[src/rtl/mix_pkg.sv]
// Shared constants for the MIX field unit: operation codes, FSM state encoding
// and field-spec decode helpers.
package mix_pkg;

  localparam logic [1:0] MODE_STORE   = 2'd0;
  localparam logic [1:0] MODE_LOAD    = 2'd1;
  localparam logic [1:0] MODE_LOADNEG = 2'd2;

  localparam logic [1:0] ST_IDLE = 2'b00;
  localparam logic [1:0] ST_CAPT = 2'b01;
  localparam logic [1:0] ST_EXEC = 2'b10;

  localparam int FIELD_L_LSB = 3;
  localparam int FIELD_R_LSB = 0;

  function automatic logic [2:0] field_l(input logic [5:0] f);
    return f[FIELD_L_LSB +: 3];
  endfunction

  function automatic logic [2:0] field_r(input logic [5:0] f);
    return f[FIELD_R_LSB +: 3];
  endfunction

endpackage

[src/rtl/field_unit_if.sv]
// Request/response bundle between a requester and the field unit.
interface field_unit_if #(parameter int W = 31);

  logic          start;
  logic [1:0]    mode;
  logic [5:0]    field;
  logic [11:0]   addressin;
  logic [W-1:0]  data;
  logic [W-1:0]  in;
  logic          busy;
  logic          done;
  logic [W-1:0]  out;
  logic [11:0]   addressout;
  logic          err;

  modport master (
    output start, mode, field, addressin, data, in,
    input  busy, done, out, addressout, err
  );

  modport slave (
    input  start, mode, field, addressin, data, in,
    output busy, done, out, addressout, err
  );

endinterface

[src/rtl/field_mask.sv]
// Byte mask for field (L:R) plus the shift that right-justifies byte R.
// Expects R already clipped to NBYTES; the sign bit is in the mask iff L=0.
module field_mask #(
    parameter int BYTE_W = 6,
    parameter int NBYTES = 5,
    parameter int W      = 1 + NBYTES * BYTE_W,
    parameter int SH_W   = $clog2(W)
) (
    input  logic [2:0]      l,
    input  logic [2:0]      r,
    output logic [W-1:0]    mask,
    output logic [SH_W-1:0] shift
);

    logic [2:0] l_min;

    // NOTE: every output of a combinational block gets a default first, so no latch is inferred.
    always_comb begin
        l_min = (l == 3'd0) ? 3'd1 : l;
        mask  = '0;
        mask[W-1] = (l == 3'd0);
        for (int k = 1; k <= NBYTES; k++) begin
            if (k >= int'(l_min) && k <= int'(r))
                mask[(NBYTES-k)*BYTE_W +: BYTE_W] = '1;
        end
        shift = SH_W'((NBYTES - int'(r)) * BYTE_W);
    end

endmodule

[src/rtl/field_unit.sv]
// MIX partial-field STORE / LOAD / LOADNEG unit, three-state request FSM.
// Build option FIELD_CHECK_EN: flag invalid fields on err instead of clipping them.
module field_unit
    import mix_pkg::*;
#(
    parameter int BYTE_W = 6,
    parameter int NBYTES = 5
) (
    input  logic          clk,
    input  logic          rst,
    field_unit_if.slave   bus
);

    localparam int W    = 1 + NBYTES * BYTE_W;
    localparam int SH_W = $clog2(W);

    logic [1:0]     state;
    logic [1:0]     cap_mode;
    logic [5:0]     cap_field;
    logic [11:0]    cap_addr;
    logic [W-1:0]   cap_data;
    logic [W-1:0]   cap_in;
    logic [2:0]     l_q;
    logic [2:0]     r_q;
    logic           done_q;
    logic [W-1:0]   out_q;
    logic [11:0]    addr_q;

    logic [2:0]     r_raw;
    logic [2:0]     r_clip;
    logic [W-1:0]   mask;
    logic [SH_W-1:0] shift;
    logic [W-1:0]   ins_aligned;
    logic [W-1:0]   store_val;
    logic [W-1:0]   load_val;
    logic [W-1:0]   result;

    assign r_raw  = field_r(cap_field);
    assign r_clip = (r_raw > 3'(NBYTES)) ? 3'(NBYTES) : r_raw;

    field_mask #(.BYTE_W(BYTE_W), .NBYTES(NBYTES), .W(W), .SH_W(SH_W)) u_mask (
        .l     (l_q),
        .r     (r_q),
        .mask  (mask),
        .shift (shift)
    );

    // Rightmost bytes of the register are slid up to end at byte R; sign travels separately.
    assign ins_aligned = {cap_in[W-1], cap_in[W-2:0] << shift};
    assign store_val   = (cap_data & ~mask) | (ins_aligned & mask);
    assign load_val    = {mask[W-1] & cap_data[W-1], (cap_data[W-2:0] & mask[W-2:0]) >> shift};

`ifdef FIELD_CHECK_EN
    logic inv_q;
    logic err_q;

    always_comb begin
        result = load_val;
        if (cap_mode == MODE_STORE)
            result = inv_q ? cap_data : store_val;
        else if (inv_q)
            result = '0;
        else if (cap_mode == MODE_LOADNEG)
            result = {~load_val[W-1], load_val[W-2:0]};
    end

    always_ff @(posedge clk or posedge rst) begin
        if (rst) begin
            inv_q <= 1'b0;
            err_q <= 1'b0;
        end else begin
            if (state == ST_CAPT)
                inv_q <= (field_l(cap_field) > r_raw) || (r_raw > 3'(NBYTES));
            if (state == ST_EXEC)
                err_q <= inv_q;
        end
    end

    assign bus.err = err_q;
`else
    always_comb begin
        result = load_val;
        if (cap_mode == MODE_STORE)
            result = store_val;
        else if (cap_mode == MODE_LOADNEG)
            result = {~load_val[W-1], load_val[W-2:0]};
    end

    assign bus.err = 1'b0;
`endif

    // NOTE: sequential state uses non-blocking assignments only; the captured operand registers are reset too.
    always_ff @(posedge clk or posedge rst) begin
        if (rst) begin
            state     <= ST_IDLE;
            cap_mode  <= '0;
            cap_field <= '0;
            cap_addr  <= '0;
            cap_data  <= '0;
            cap_in    <= '0;
            l_q       <= '0;
            r_q       <= '0;
            done_q    <= 1'b0;
            out_q     <= '0;
            addr_q    <= '0;
        end else begin
            done_q <= 1'b0;
            case (state)
                ST_IDLE: begin
                    if (bus.start) begin
                        cap_mode  <= bus.mode;
                        cap_field <= bus.field;
                        cap_addr  <= bus.addressin;
                        cap_data  <= bus.data;
                        cap_in    <= bus.in;
                        state     <= ST_CAPT;
                    end
                end
                ST_CAPT: begin
                    l_q   <= field_l(cap_field);
                    r_q   <= r_clip;
                    state <= ST_EXEC;
                end
                ST_EXEC: begin
                    out_q  <= result;
                    addr_q <= cap_addr;
                    done_q <= 1'b1;
                    state  <= ST_IDLE;
                end
                default: state <= ST_IDLE;
            endcase
        end
    end

    assign bus.busy       = (state == ST_CAPT) || (state == ST_EXEC);
    assign bus.done       = done_q;
    assign bus.out        = out_q;
    assign bus.addressout = addr_q;

endmodule

[src/flat_wrapper.sv]
// flat-port wrapper written by rule: the top's interface ports become plain ports
module field_unit_flat import mix_pkg::*;
#(
    parameter int BYTE_W = 6,
    parameter int NBYTES = 5
)
  (clk, rst, bus_start, bus_mode, bus_field, bus_addressin, bus_data, bus_in, bus_busy, bus_done, bus_out, bus_addressout, bus_err);
  field_unit_if #(.W(31)) bus_i ();
  input  logic clk;
  input  logic rst;
  input wire logic [$bits(bus_i.start)-1:0] bus_start;
  input wire logic [$bits(bus_i.mode)-1:0] bus_mode;
  input wire logic [$bits(bus_i.field)-1:0] bus_field;
  input wire logic [$bits(bus_i.addressin)-1:0] bus_addressin;
  input wire logic [$bits(bus_i.data)-1:0] bus_data;
  input wire logic [$bits(bus_i.in)-1:0] bus_in;
  output wire logic [$bits(bus_i.busy)-1:0] bus_busy;
  output wire logic [$bits(bus_i.done)-1:0] bus_done;
  output wire logic [$bits(bus_i.out)-1:0] bus_out;
  output wire logic [$bits(bus_i.addressout)-1:0] bus_addressout;
  output wire logic [$bits(bus_i.err)-1:0] bus_err;
  assign bus_i.start = bus_start;
  assign bus_i.mode = bus_mode;
  assign bus_i.field = bus_field;
  assign bus_i.addressin = bus_addressin;
  assign bus_i.data = bus_data;
  assign bus_i.in = bus_in;
  assign bus_busy = bus_i.busy;
  assign bus_done = bus_i.done;
  assign bus_out = bus_i.out;
  assign bus_addressout = bus_i.addressout;
  assign bus_err = bus_i.err;
  field_unit #(.BYTE_W(BYTE_W), .NBYTES(NBYTES)) u_core (.clk(clk), .rst(rst), .bus(bus_i));
endmodule
[config.mk]
export PLATFORM = ihp-sg13g2
export DESIGN_NAME = field_unit_flat
export DESIGN_NICKNAME = d
export VERILOG_FILES = /design/src/rtl/mix_pkg.sv /design/src/rtl/field_unit_if.sv /design/src/rtl/field_mask.sv /design/src/rtl/field_unit.sv /design/src/flat_wrapper.sv
export SDC_FILE = /design/constraint.sdc
export NUM_CORES = 1
export LEC_CHECK = 0
export BUFFER_PORTS_ARGS = -buffer_cell sg13g2_buf_2
export CAP_MARGIN = 5
export CORE_MARGIN = 35
export CORE_UTILIZATION = 49
export DETAILED_ROUTE_END_ITERATION = 6
export PLACE_DENSITY = 0.76
export SETUP_SLACK_MARGIN = 0.3
export SYNTH_ARGS = -nofsm -noshare
export SYNTH_HDL_FRONTEND = slang
export SYNTH_SLANG_ARGS = --single-unit
[constraint.sdc]
create_clock -name clk -period 4.1 [get_ports clk]
set_input_delay 0.82 -clock clk [delete_from_list [all_inputs] [get_ports clk]]
set_output_delay 0.82 -clock clk [all_outputs]
set_load 0.02 [all_outputs]
# Word level (Yosys, flattened, before mapping)
# Cells that the tools add are included.
# word_totals
register_bits,134
input_bits,85
word_cells,59
# classes
add_sub_neg,1
mul,1
n_lt_le_gt_ge,11
n_eq_ne,4
n_shift,2
n_mux,12
bitwise,7
reduce_logical,10
# ops
operator,count
bitwise AND 31 bit,2
two-way mux 31 bit,2
inverter 31 bit,1
OR 31 bit,1
bitwise AND 30 bit,1
two-way mux 6 bit,5
<< shifter 30 x 5 -> 30 bit,1
>> shifter 30 x 5 -> 30 bit,1
"greater-or-equal comparator 2 x 3 -> 1 bit, first input constant",2
"greater-or-equal comparator 3 bit, first input constant",2
"less-or-equal comparator 2 x 3 -> 1 bit, first input constant",2
"less-or-equal comparator 3 bit, first input constant",2
two-way mux 3 bit,2
logical AND 1 bit,5
"equality test 2 bit, second input constant",2
logical NOT 2 bit,2
"multiplier 4 x 3 -> 4 bit, second input constant",1
case mux 2 bit (2 select lines),1
"subtractor 3 x 3 -> 4 bit, first input constant",1
"greater-or-equal comparator 1 x 3 -> 1 bit, first input constant",1
"> comparator 3 bit, second input constant",1
"less-or-equal comparator 1 x 3 -> 1 bit, first input constant",1
logical NOT 3 bit,1
"equality test 2 x 1 -> 1 bit, second input constant",1
other kinds (7),7

# Logic depth before layout (Yosys ltp)
# Gate-level depths: netlist (run 1).
# depth
word_depth,9
mapped_depth,10
depth_no_buf,7

# Modules after synthesis
# Synthesis (run 1) repeated with hierarchy kept, for this count alone.
# unflattened
hier_cells,897
hier_area_um2,16838.7
# by_module_without_submodules
mod,instances,cells_per_inst,area_per_inst_um2,seq_area_each_um2
field_unit,1,854,16470.4,6564.5
field_mask,1,43,368.3,0.0

# Worst setup path after synthesis (run 1)
# No wires, ideal clock.
# synth_path
kind,reg-to-output
from,register u_core.state[0]
to,output port bus_busy
t_arrival_ns,0.886
required_ns,3.280
path_slack_ns,2.394
stages_incl_launch_ff,6
n_path_buf,3
path_cell_list,dfrbpq_1 -> nand2b_1 -> buf_1 -> buf_1 -> buf_1 -> nand2_1
# synth_via
elab_chain_cells,2
word_cells_on_any_way,3
cone_classes,eq/ne (2); reduce/logical (1)
# synth_lines
element,line_no,text
"start, declared",field_unit.sv:17,logic [1:0] state;
"start signal, assigned",field_unit.sv:95,state <= ST_IDLE;
"start signal, assigned",field_unit.sv:116,state <= ST_CAPT;
"start signal, assigned",field_unit.sv:122,state <= ST_EXEC;
equality test 2 x 1 -> 1 bit / equality test 2 bit (equally long branches),field_unit.sv:135,assign bus.busy = (state == ST_CAPT) || (state == ST_EXEC);
logical OR 1 bit *,field_unit.sv:135,
"end, declared",flat_wrapper.sv:17,output wire logic [$bits(bus_i.busy)-1:0] bus_busy;
# Mark *: on every way between the ends. The rest lies on a longest branch, timed or not.

# Worst setup path in the final report (run 1)
# layout_path
from,register u_core.r_q[1]
to,"register u_core.out_q[20], in the netlist u_core.bus.out[20]"
# layout_via
elab_chain_cells,7
word_cells_on_any_way,26
cone_classes,add/sub (1); mul (1); order compare (5); shift (2); mux (7); bitwise (5); reduce/logical (5)
# layout_lines
element,line_no,text
"start, declared",field_unit.sv:24,logic [2:0] r_q;
"start signal, assigned",field_unit.sv:121,r_q <= r_clip;
"parallel branches: the longest is 6 deep, another holds subtractor 3 x 3 -> 4 bit",--,
two-way mux 31 bit *,field_unit.sv:83,if (cap_mode == MODE_STORE)
"end signal, assigned",field_unit.sv:125,out_q <= result;
"end, declared",field_unit.sv:26,logic [W-1:0] out_q;
# Mark *: on every way between the ends.
# A chain may end at the register's enable or synchronous reset.

==> impl_results.md, run 1 <==
- Maxcap violations: 0
- Max-fanout violation count: 1
- Net Sw Frac: about a third
- Die width: approximately 240 µm
- Worst skew pair latency: 0.37 ns
- Worst R2R Path Depth: 10
- Worst VDD drop: ~10 mV
- Mapped Nets: around 940
- Max FO, Critical Path: 8
- Violated checks: max-fanout violations
- Area contributors post-synth: dfrbpq_1 (44%), mux2_1 (15%), o21ai_1 (4.4%)
- Drt via density: between 7 and 8
- ANT cells: 0
- Die height: about 240 µm
- Clock sinks: between 100 and 150
- Detailed Place HPWL: about 30,000 µm
- Total track usage: around 8.4%
- Starting Density: ~50%
- Vias in the first global route: about 7,500
- Yosys cell types: 35
- First-pass GRT wire length: 55,800 µm
- Avg Cell Area, Syn: approximately 17 µm²
- Seq/Total Area, Yosys: about 44%
- Routed WL: roughly 38,000 µm
- Post-layout net count: 1,127
- Tmin final: ~2.3 ns
- Worst-path clk slew: about 0.02 ns
- WL per Instance: ~36 µm
- Comb power frac: 35.0%
- RSZ-0062 raised after global routing: no
- Crit-path slowest cell: buf_1
- Initial antenna violation count: 0
- Crit path DAT: roughly 2.6 ns
- Type of the most critical hold path: reg -> reg
- Critical-path cell list: buf_1 -> buf_1 -> buf_1 -> buf_1 -> mux4_1 -> a21oi_1 -> a21oi_1 -> a221oi_1 -> nor2_1 -> or2_1
- Slew HR: between 70% and 80%
- Routed Antenna Nets: 0
- Commonest cells post-synth: dfrbpq_1 (134), mux2_1 (124), o21ai_1 (72), nand3_1 (63), buf_1 (53)
- DRC viols: 0
- Synth Cell Area: ~15,000 µm²
- Synth top area share: a little over two fifths
- Most instantiated library cell after synthesis: dfrbpq_1
- Clock Tree Buf Depth: 3
- Area delta synth->final: 17.0%
- Root cell of the clock tree: buf_8
- Setup Total Neg Slack: 0 ns
- Critical Setup Path Class: reg -> reg
- Hold slack: between 0.2 and 0.3 ns
- # H-tree levels: 5
- Worst hold stages: 2
- Cell Rows: 45
- Worst-Margin Slew: just under 0.7 ns
- Syn. warnings: 1
- Internal power: 4.46 mW
- Power Dens Cells: about 370 nW/µm²
- Final Cell Area: between 15,000 and 20,000 µm²
- Tcrit/Tclk final: between 50% and 60%
- Element type at the critical path end: register
- # Taps: 0
- Final setup violation count: 0
- Pin count of the biggest net entering global routing: 17
- PortBufs: about 130
- Share of cells above drive strength 1: a little under a fifth
- Status: finished with violations
- Area leader, netlist: dfrbpq_1
- CTS tree: done
- Leakage: between 800 and 900 nW
- Final Max Tran Viols: 0
- Iter 0 DRT Violations: 716
- CTS buffer count: ~50
- Fill count: between 1,500 and 2,000
- Main synth FF type: dfrbpq_1
- Critical path launch point type: register
- Clock power share: around a quarter
- Post CTS Setup Buffer Count: 0
- Placeable Area: roughly 30,000 µm²
- Clock Skew: 0.00512 ns
- Post-CTS sizing: 0
- Via count: about 7,500
- Slowest stage delay, CP: approximately 0.32 ns
- Routability Congestion: roughly 0.6
- GR Overflow Total: 0
- Most frequent CP cell: buf_1
- Total die area: 59,800 µm²
- Placed cell area: 15,900 µm²
- Hold Vio Cnt, Final: 0
- FMAX: around 430 MHz
- Share of power burned in registers: about two fifths
- Critical Path RT: around 4.4 ns
- First-pass DRT Iterations: 5
- Hold Buf Count CTS: 0
- Post-synthesis cell count: 856
- Sw Pwr: 2.07 mW
- Boundary pin count: 131
- FF+latch count, synth: 134
[power groups by stage]
| stage | combinational [mW] | clock [mW] | sequential (mW) |
|---|---|---|---|
| after floorplan | 1.65 | 0 | 2.60 |
| after global placement | 2.22 | 0 | 2.62 |
| after detailed placement | 2.24 | 0 | 2.63 |
| after CTS | 2.24 | 1.64 | 2.62 |
| after global routing | 2.45 | 1.70 | 2.67 |
| final | 2.29 | 1.63 | 2.62 |
[critical path, delay by kind of cell (launching register included)]
family / cells / cell delay (ns)
and+or+nand+nor: 2 / 0.18
muxes: 1 / 0.32
DFF: 1 / 0.25
buffers and inverters: 4 / 1.12
AOI/OAI and AO/OA: 3 / 0.31
[final timing paths]
path	start	end	slack (ns)
setup / recovery	u_core.r_q[1]$_DFFE_PP0P_	u_core.bus.out[20]$_DFFE_PP0P_	1.80
hold / removal	u_core.bus.out[24]$_DFFE_PP0P_	u_core.bus.out[24]$_DFFE_PP0P_	0.28
setup reg to reg	u_core.r_q[1]$_DFFE_PP0P_	u_core.bus.out[20]$_DFFE_PP0P_	1.80
hold reg to reg	u_core.bus.out[24]$_DFFE_PP0P_	u_core.bus.out[24]$_DFFE_PP0P_	0.28
max in group asynchronous	rst	u_core.bus.addressout[7]$_DFFE_PP0P_	2.35
min in group asynchronous	rst	u_core.bus.out[12]$_DFFE_PP0P_	0.90
[stage by stage]
| stage | total power, mW | instances | setup WS, ns | util (%) |
|---|---|---|---|---|
| CTS | 6.50 | 1046 | 1.84 | 58.9 |
| detailed placement | 4.87 | 991 | 1.76 | 53.7 |
| finish | 6.53 | 1046 | 1.80 | 58.9 |
| global route | 6.83 | 1046 | 1.67 | 58.9 |
| floorplan | 4.24 | 856 | 0.783 | - |
| global placement | 4.84 | 991 | 1.78 | 53.7 |
[state kept, by name (all words and copies together), names as in the netlist]
signal,cells
u_core.cap_in,31
u_core.l_q,3
u_core.cap_field,6
u_core.cap_mode,2
u_core.bus.out,31
u_core.bus.done,1
u_core.r_q,3
u_core.cap_addr,12
u_core.state,2
u_core.bus.addressout,12
u_core.cap_data,31
[cells by family (layout without fill, tap and decap cells)]
kind of cell,after synthesis,after routing,synth area share (%)
other,1,1,0.0486
and+or+nand+nor,255,255,15.3
AOI/OAI and AO/OA,197,197,13.9
buffers and inverters,126,316,7.32
DFF,134,134,44.0
muxes,141,141,19.3
xor gates and xnor gates,2,2,0.194
[routing by layer]
layer	track usage, %	up-vias	routed length [µm]
Metal1	-	3609	-
Metal2	19.7	3468	17400
Metal3	13.9	426	17600
Metal4	0.357	26	2750
Metal5	0.123	-	294
[placed cells by master (no fill, tap or decap), types with 27 or more instances in the layout]
| cell | n |
|---|---|
| a21oi_1 | 38 |
| buf_2 | 132 |
| nand2_1 | 43 |
| mux2_1 | 124 |
| inv_1 | 32 |
| a22oi_1 | 47 |
| buf_1 | 102 |
| a221oi_1 | 27 |
| nand3_1 | 63 |
| dfrbpq_1 | 134 |
| buf_8 | 33 |
| nor2_1 | 42 |
| o21ai_1 | 72 |
[final cells by class]
class                   instances  area, µm²  area share (%)
clock buffers                  49       1500            8.61
clock inverters                 6       32.7           0.187
inverters                      27        149           0.852
multi-input cells             595       7270            41.6
flip-flops and latches        134       6560            37.6
tie cells                       1       7.26          0.0416
repair buffers                234       1940            11.1
(Power assumes the default switching activity.)
==> inputs of run 2 (changes only) <==
Clock period 4.1 ns to 2.24 ns, I/O delays scaled along.
==> run 2 against run 1 <==
The flow still finishes with violations (max-fanout violations). Critical path depth fell by 2. Core utilization rose by 0.12 points. Clock skew rose by 0.0033 ns. Final area rose by 0.20%. Highest routed layer unchanged. Non-clock buffer count rose by 3. Wire length rose by 5.3%. Count of clock-buffer cells in the layout did not move. Final cell count rose by 0.29%. Setup slack got worse by 1.3 ns. First-iteration DRC count rose by 10%. Sequential share of layout area fell by 0.074 points.
==> impl_results.md, run 2 (synthesis gave the netlist of run 1 again) <==
- Worst-path clk slew: about 0.020 ns
- Cell Rows: 45
- Worst-Margin Slew: ~0.43 ns
- Via count: 7,714
- Critical-path cell list: buf_1 -> inv_1 -> xnor2_1 -> buf_1 -> mux2_1 -> nor2_1 -> a21oi_1 -> o21ai_1
- Critical Path RT: around 2.5 ns
- Commonest non-fill, non-tap cell in the layout: buf_2
- Slew HR: slightly above 80%
- Tcrit/Tclk final: about four fifths
- Iter 0 DRT Violations: a little under 800
- Total track usage: under 10%
- RSZ-0062 raised after global routing: no
- Max-fanout violation count: 1
- Die width: around 240 µm
- Fill count: ~1,600
- PortBufs: between 100 and 150
- Metal4 WL: about 3100 µm
- First-pass DRT Iterations: 5
- Final setup violation count: 0
- DRC viols: 0
- Routability Congestion: 0.613
- Worst path buffer plus inverter count: 3
- Post-CTS sizing: 0
- Most frequent CP cell: buf_1
- Critical Setup Path Class: reg -> reg
- Routed WL: approximately 40,000 µm
- Power Dens Cells: about 700 nW/µm²
- Worst VDD drop: 9.39 mV
- # H-tree levels: 5
- Clock Skew: ~0.0084 ns
- Worst skew pair latency: between 0.3 and 0.4 ns
- Detailed Place HPWL: between 30,000 and 40,000 µm
- Critical path launch point type: register
- GR Overflow Total: 0
- Share of cells above drive strength 1: 19.4%
- Hold Vio Cnt, Final: 0
- Area delta synth->final: 17.2%
- Max FO, Critical Path: 8
- CTS buffer count: 49
- Leakage: roughly 900 nW
- ANT cells: 0
- Hold Buf Count CTS: 0
- Crit-path slowest cell: xnor2_1
- Initial antenna violation count: 0
- Metal3 WL: between 15,000 and 20,000 µm
- CTS tree: done
- Maxcap violations: 0
- Total die area: between 50,000 and 60,000 µm²
- Status: finished with violations
- Root cell of the clock tree: buf_8
- Crit path DAT: just over 2 ns
- Post CTS Setup Buffer Count: 0
- # Taps: 0
- Slowest stage delay, CP: between 0.2 and 0.3 ns
- Routed Antenna Nets: 0
- Tmin final: about 1.8 ns
- Commonest non-fill, non-tap cells in the layout: buf_2 (138), dfrbpq_1 (134), mux2_1 (124)
- Final Max Tran Viols: 0
- Drt via density: 7.35
- WL Metal2: ~18,000 µm
- Setup Total Neg Slack: 0 ns
- Element type at the critical path end: register
- Pin count of the biggest net entering global routing: 17
- Post-layout net count: 1,130
- Die height: around 240 µm
- Placed cell area: approximately 16,000 µm²
- Vias in the first global route: about 7,700
- WL per Instance: roughly 38 µm
- Final Cell Area: roughly 17,000 µm²
- Boundary pin count: 131
- Family with the most delay on the worst path: buffers and inverters
- Placeable Area: approximately 30,000 µm²
- First-pass GRT wire length: roughly 59,000 µm
- FMAX: roughly 560 MHz
- Starting Density: about half
- Clock Tree Buf Depth: 3
- Type of the most critical hold path: in -> reg
- Violated checks: max-fanout violations
- Clock sinks: 134
-- run 2: layout make-up --
cell class	count	area (µm²)	share of cell area, %
multi-input cells	595	7270	41.5
flip-flops and latches	134	6560	37.5
repair buffers	237	1970	11.3
clock buffers	49	1500	8.60
inverters	27	151	0.861
clock inverters	6	32.7	0.187
tie cells	1	7.26	0.0415
-- run 2: worst reg2reg max path: cells and delay by family, from the launching register on --
kind	cells	stage delay, ns
buf+inv	3	0.65
xor+xnor	1	0.28
mux	1	0.25
flops	1	0.24
compound gates	2	0.14
simple gates	1	0.09
-- run 2: through the flow --
step	util (%)	setup slack [ns]	hold WS [ns]	power, mW	std cells
after global routing	59.0	0.397	0.222	12.6	1049
after global placement	53.8	0.536	0.277	8.90	994
after floorplan	-	0.413	0.262	7.75	856
final	59.0	0.449	0.242	12.1	1049
after CTS	59.0	0.513	0.225	12.0	1049
after detailed placement	53.8	0.525	0.278	8.95	994
-- run 2: final timing paths --
path	slack [ns]	from	cells after the start	to
max	0.45	u_core.r_q[2]$_DFFE_PP0P_	8	u_core.bus.out[28]$_DFFE_PP0P_
min	0.24	bus_in[13]	3	u_core.cap_in[13]$_DFFE_PP0P_
max reg2reg	0.45	u_core.r_q[2]$_DFFE_PP0P_	8	u_core.bus.out[28]$_DFFE_PP0P_
min reg2reg	0.29	u_core.cap_field[5]$_DFFE_PP0P_	2	u_core.l_q[2]$_DFFE_PP0P_
max in group asynchronous	1.23	rst	5	u_core.state[1]$_DFFE_PP0P_
min in group asynchronous	0.52	rst	3	u_core.cap_addr[3]$_DFFE_PP0P_
-- run 2: per-layer routing --
metal   vias up  GRT usage, %  share of wire [%]
Metal5        -         0.216                1.3
Metal4       38         0.350                7.7
Metal3      466          14.6                 45
Metal2     3604          20.7                 46
Metal1     3606             -                  -
-- run 2: power by group --
| part | switching (mW) | internal (mW) | total, mW |
|---|---|---|---|
| combinational | 2.48 | 1.77 | 4.25 |
| sequential | 0.519 | 4.28 | 4.80 |
| clock | 0.894 | 2.12 | 3.02 |
| total | 3.89 | 8.17 | 12.1 |
==> inputs of run 3 (changes only) <==
Settings changed: ABC_AREA from default to 1, PLACE_DENSITY 0.76 to 0.79.
Clock period 2.24 ns to 1.5 ns, I/O delays scaled along.
==> run 3 against run 2 <==
The run still ends with max-fanout violations unresolved. Core utilization rose by 7.8 points. Clock skew rose by 0.010 ns. Setup slack got worse by 0.43 ns. Wire length rose by 11%. Critical path depth rose by 5. Final cell count rose by 35%. Count of clock-buffer cells in the layout did not move. Non-clock buffer count rose by 122. Sequential power rose by 44%. Synthesized cell count rose by 26%. Flip-flop and latch count did not move. Register-to-register slack got worse by 0.43 ns. Largest power group is now combinational cells. Highest routed layer unchanged.
==> impl_results.md, run 3 <==
- Slew HR: 90.0%
- Main synth FF type: dfrbpq_1
- CTS tree: done
- Clock Tree Buf Depth: 3
- Total die area: 60,400 µm²
- Initial antenna violation count: 0
- Metal3 WL: slightly below 20,000 µm
- Post-synthesis cell count: 1,077
- Routed WL: between 40,000 and 50,000 µm
- Most frequent CP cell: nand2_2
- Cell Rows: between 40 and 50
- Detailed Place HPWL: approximately 32,000 µm
- Slowest stage delay, CP: ~0.23 ns
- Leakage: roughly 800 nW
- First-pass DRT Iterations: 5
- Area delta synth->final: 31.9%
- Worst-Margin Slew: around 0.25 ns
- Element type at the critical path end: register
- Routability Congestion: approximately 0.59
- Syn. warnings: 1
- Routed Antenna Nets: 0
- RSZ-0062 raised after global routing: yes
- Most instantiated library cell after synthesis: nand2_1
- Tmin final: approximately 1.5 ns
- Commonest non-fill, non-tap cell in the layout: nand2_1
- Area leader, netlist: dfrbpq_1
- Clock Skew: 0.0187 ns
- Synth Cell Area: 15,100 µm²
- ANT cells: 0
- Root cell of the clock tree: buf_8
- Avg Cell Area, Syn: 14.1 µm²
- Critical-path cell list: buf_8 -> inv_8 -> nand2_2 -> nand2_2 -> buf_8 -> buf_1 -> nand2_1 -> and2_1 -> nand2_2 -> nand2_2 -> o21ai_1 -> a21oi_2 -> a21oi_1
- Commonest cells post-synth: nand2_1 (223), nand3_1 (135), dfrbpq_1 (134), a21oi_1 (111), nor2_1 (102)
- Critical Path RT: ~1.8 ns
- # H-tree levels: 5
- Max FO, Critical Path: 7
- Drt via density: 6.69
- Seq/Total Area, Yosys: a little over two fifths
- Tcrit/Tclk final: 98.8%
- Die height: 246 µm
- Iter 0 DRT Violations: approximately 850
- FMAX: ~670 MHz
- Share of cells above drive strength 1: 28.6%
- Via count: 9,485
- WL per Instance: ~31 µm
- Total track usage: 8.93%
- Status: finished with violations
- GR Overflow Total: 0
- Post-layout net count: 1,498
- First-pass GRT wire length: approximately 62,000 µm
- Power Dens Cells: 1090 nW/µm²
- Final core occ: approximately two thirds
- Metal4 WL: approximately 4600 µm
- Hold Vio Cnt, Final: 0
- Worst skew pair latency: 0.38 ns
- Crit-path slowest cell: dfrbpq_2
- Yosys cell types: 32
- Dpl cells: approximately 1,300
- Pin count of the biggest net entering global routing: 17
- Area contributors post-synth: dfrbpq_1 (43%), nand2_1 (11%), nand3_1 (8.1%)
- Placeable Area: 29,900 µm²
- FF+latch count, synth: ~130
- Final Max Tran Viols: 0
- Final setup violation count: 0
- Violated checks: max-fanout violations
- Die width: 246 µm
- Boundary pin count: 131
- Hold Buf Count CTS: 0
- Maxcap violations: 0
- Worst VDD drop: ~27 mV
- Critical path launch point type: register
- Worst-path clk slew: roughly 0.030 ns
- Finished Layout Cells: 1,417
- WL Metal2: around 20,000 µm
- PortBufs: roughly 130
- Commonest non-fill, non-tap cells in the layout: nand2_1 (182), buf_2 (181), nand3_1 (135)
- Mapped Nets: around 1,200
- Setup Total Neg Slack: 0 ns
- Critical Setup Path Class: reg -> reg
- Final Power: about 22 mW
- Crit path DAT: around 1.7 ns
- Synth top area share: about 43%
- Max-fanout violation count: 1
- Hold slack: around 0.10 ns
- Starting Density: ~50%
- Clock sinks: 134
- # Taps: 0
- CTS buffer count: ~50
- DRC viols: 0
- Type of the most critical hold path: in -> reg
- Vias in the first global route: 8,851
==> run 3: repair_timing <==
item / 4_1_cts / 5_1_grt
setup buffers: 41 / 28
setup endpoints to repair: 35 / 63
gates resized for setup: 118 / 95
pin swaps: 48 / 63
==> run 3: metrics by stage <==
stage / instance area, µm² / setup slack, ns
2_1_floorplan: 15100 / 0.333
3_3_place_gp: 16800 / -0.0380
3_5_place_dp: 16800 / -0.0434
4_1_cts: 19300 / 0.143
5_1_grt: 20000 / 0.0260
6_report: 20000 / 0.0183
==> run 3: area by class of cell <==
type | count | area (µm²)
clock buffers | 49 | 1500
clock inverters | 6 | 32.7
fillers | 1397 | 9920
inverters | 70 | 463
multi-input cells | 798 | 7610
flip-flops and latches | 134 | 6570
tie cells | 1 | 7.26
repair buffers | 359 | 3780
==> run 3: metal layers <==
layer	vias up	global-route usage, %	share of wire, %
Metal5	-	0.0395	0.46
Metal4	38	0.329	10
Metal3	734	14.7	44
Metal2	4335	21.3	45
Metal1	4378	-	-
==> run 3: power by group <==
| part | switching, mW | total, mW | internal [mW] |
|---|---|---|---|
| combinational | 6.00 | 10.4 | 4.44 |
| sequential | 0.573 | 6.91 | 6.34 |
| clock | 1.29 | 4.46 | 3.17 |
| total | 7.87 | 21.8 | 13.9 |
==> run 3: logic make-up after synthesis <==
kind of cell,share of synthesized area (%)
compound gates,11.2
simple gates,30.4
flops,43.4
mux,6.23
buf+inv,8.43
other cells,0.0480
xor+xnor,0.288
==> run 3: critical path: cells and delay by family, from the launching register on <==
family,cells,cell delay (ns)
AND/OR/NAND/NOR,6,0.42
AO/OA/AOI/OAI,3,0.41
buffers and inverters,4,0.30
flip-flops,1,0.23
==> run 3: final timing paths <==
kind,startpoint,end,slack (ns),cells past startpoint
setup / recovery,u_core.r_q[1]$_DFFE_PP0P_,u_core.bus.out[15]$_DFFE_PP0P_,0.02,13
min in group asynchronous,rst,u_core.cap_in[19]$_DFFE_PP0P_,0.20,2
max in group asynchronous,rst,u_core.cap_in[4]$_DFFE_PP0P_,0.84,4
hold reg to reg,u_core.cap_addr[11]$_DFFE_PP0P_,u_core.cap_addr[11]$_DFFE_PP0P_,0.29,2
hold / removal,bus_data[19],u_core.cap_data[19]$_DFFE_PP0P_,0.10,3
setup reg to reg,u_core.r_q[1]$_DFFE_PP0P_,u_core.bus.out[15]$_DFFE_PP0P_,0.02,13
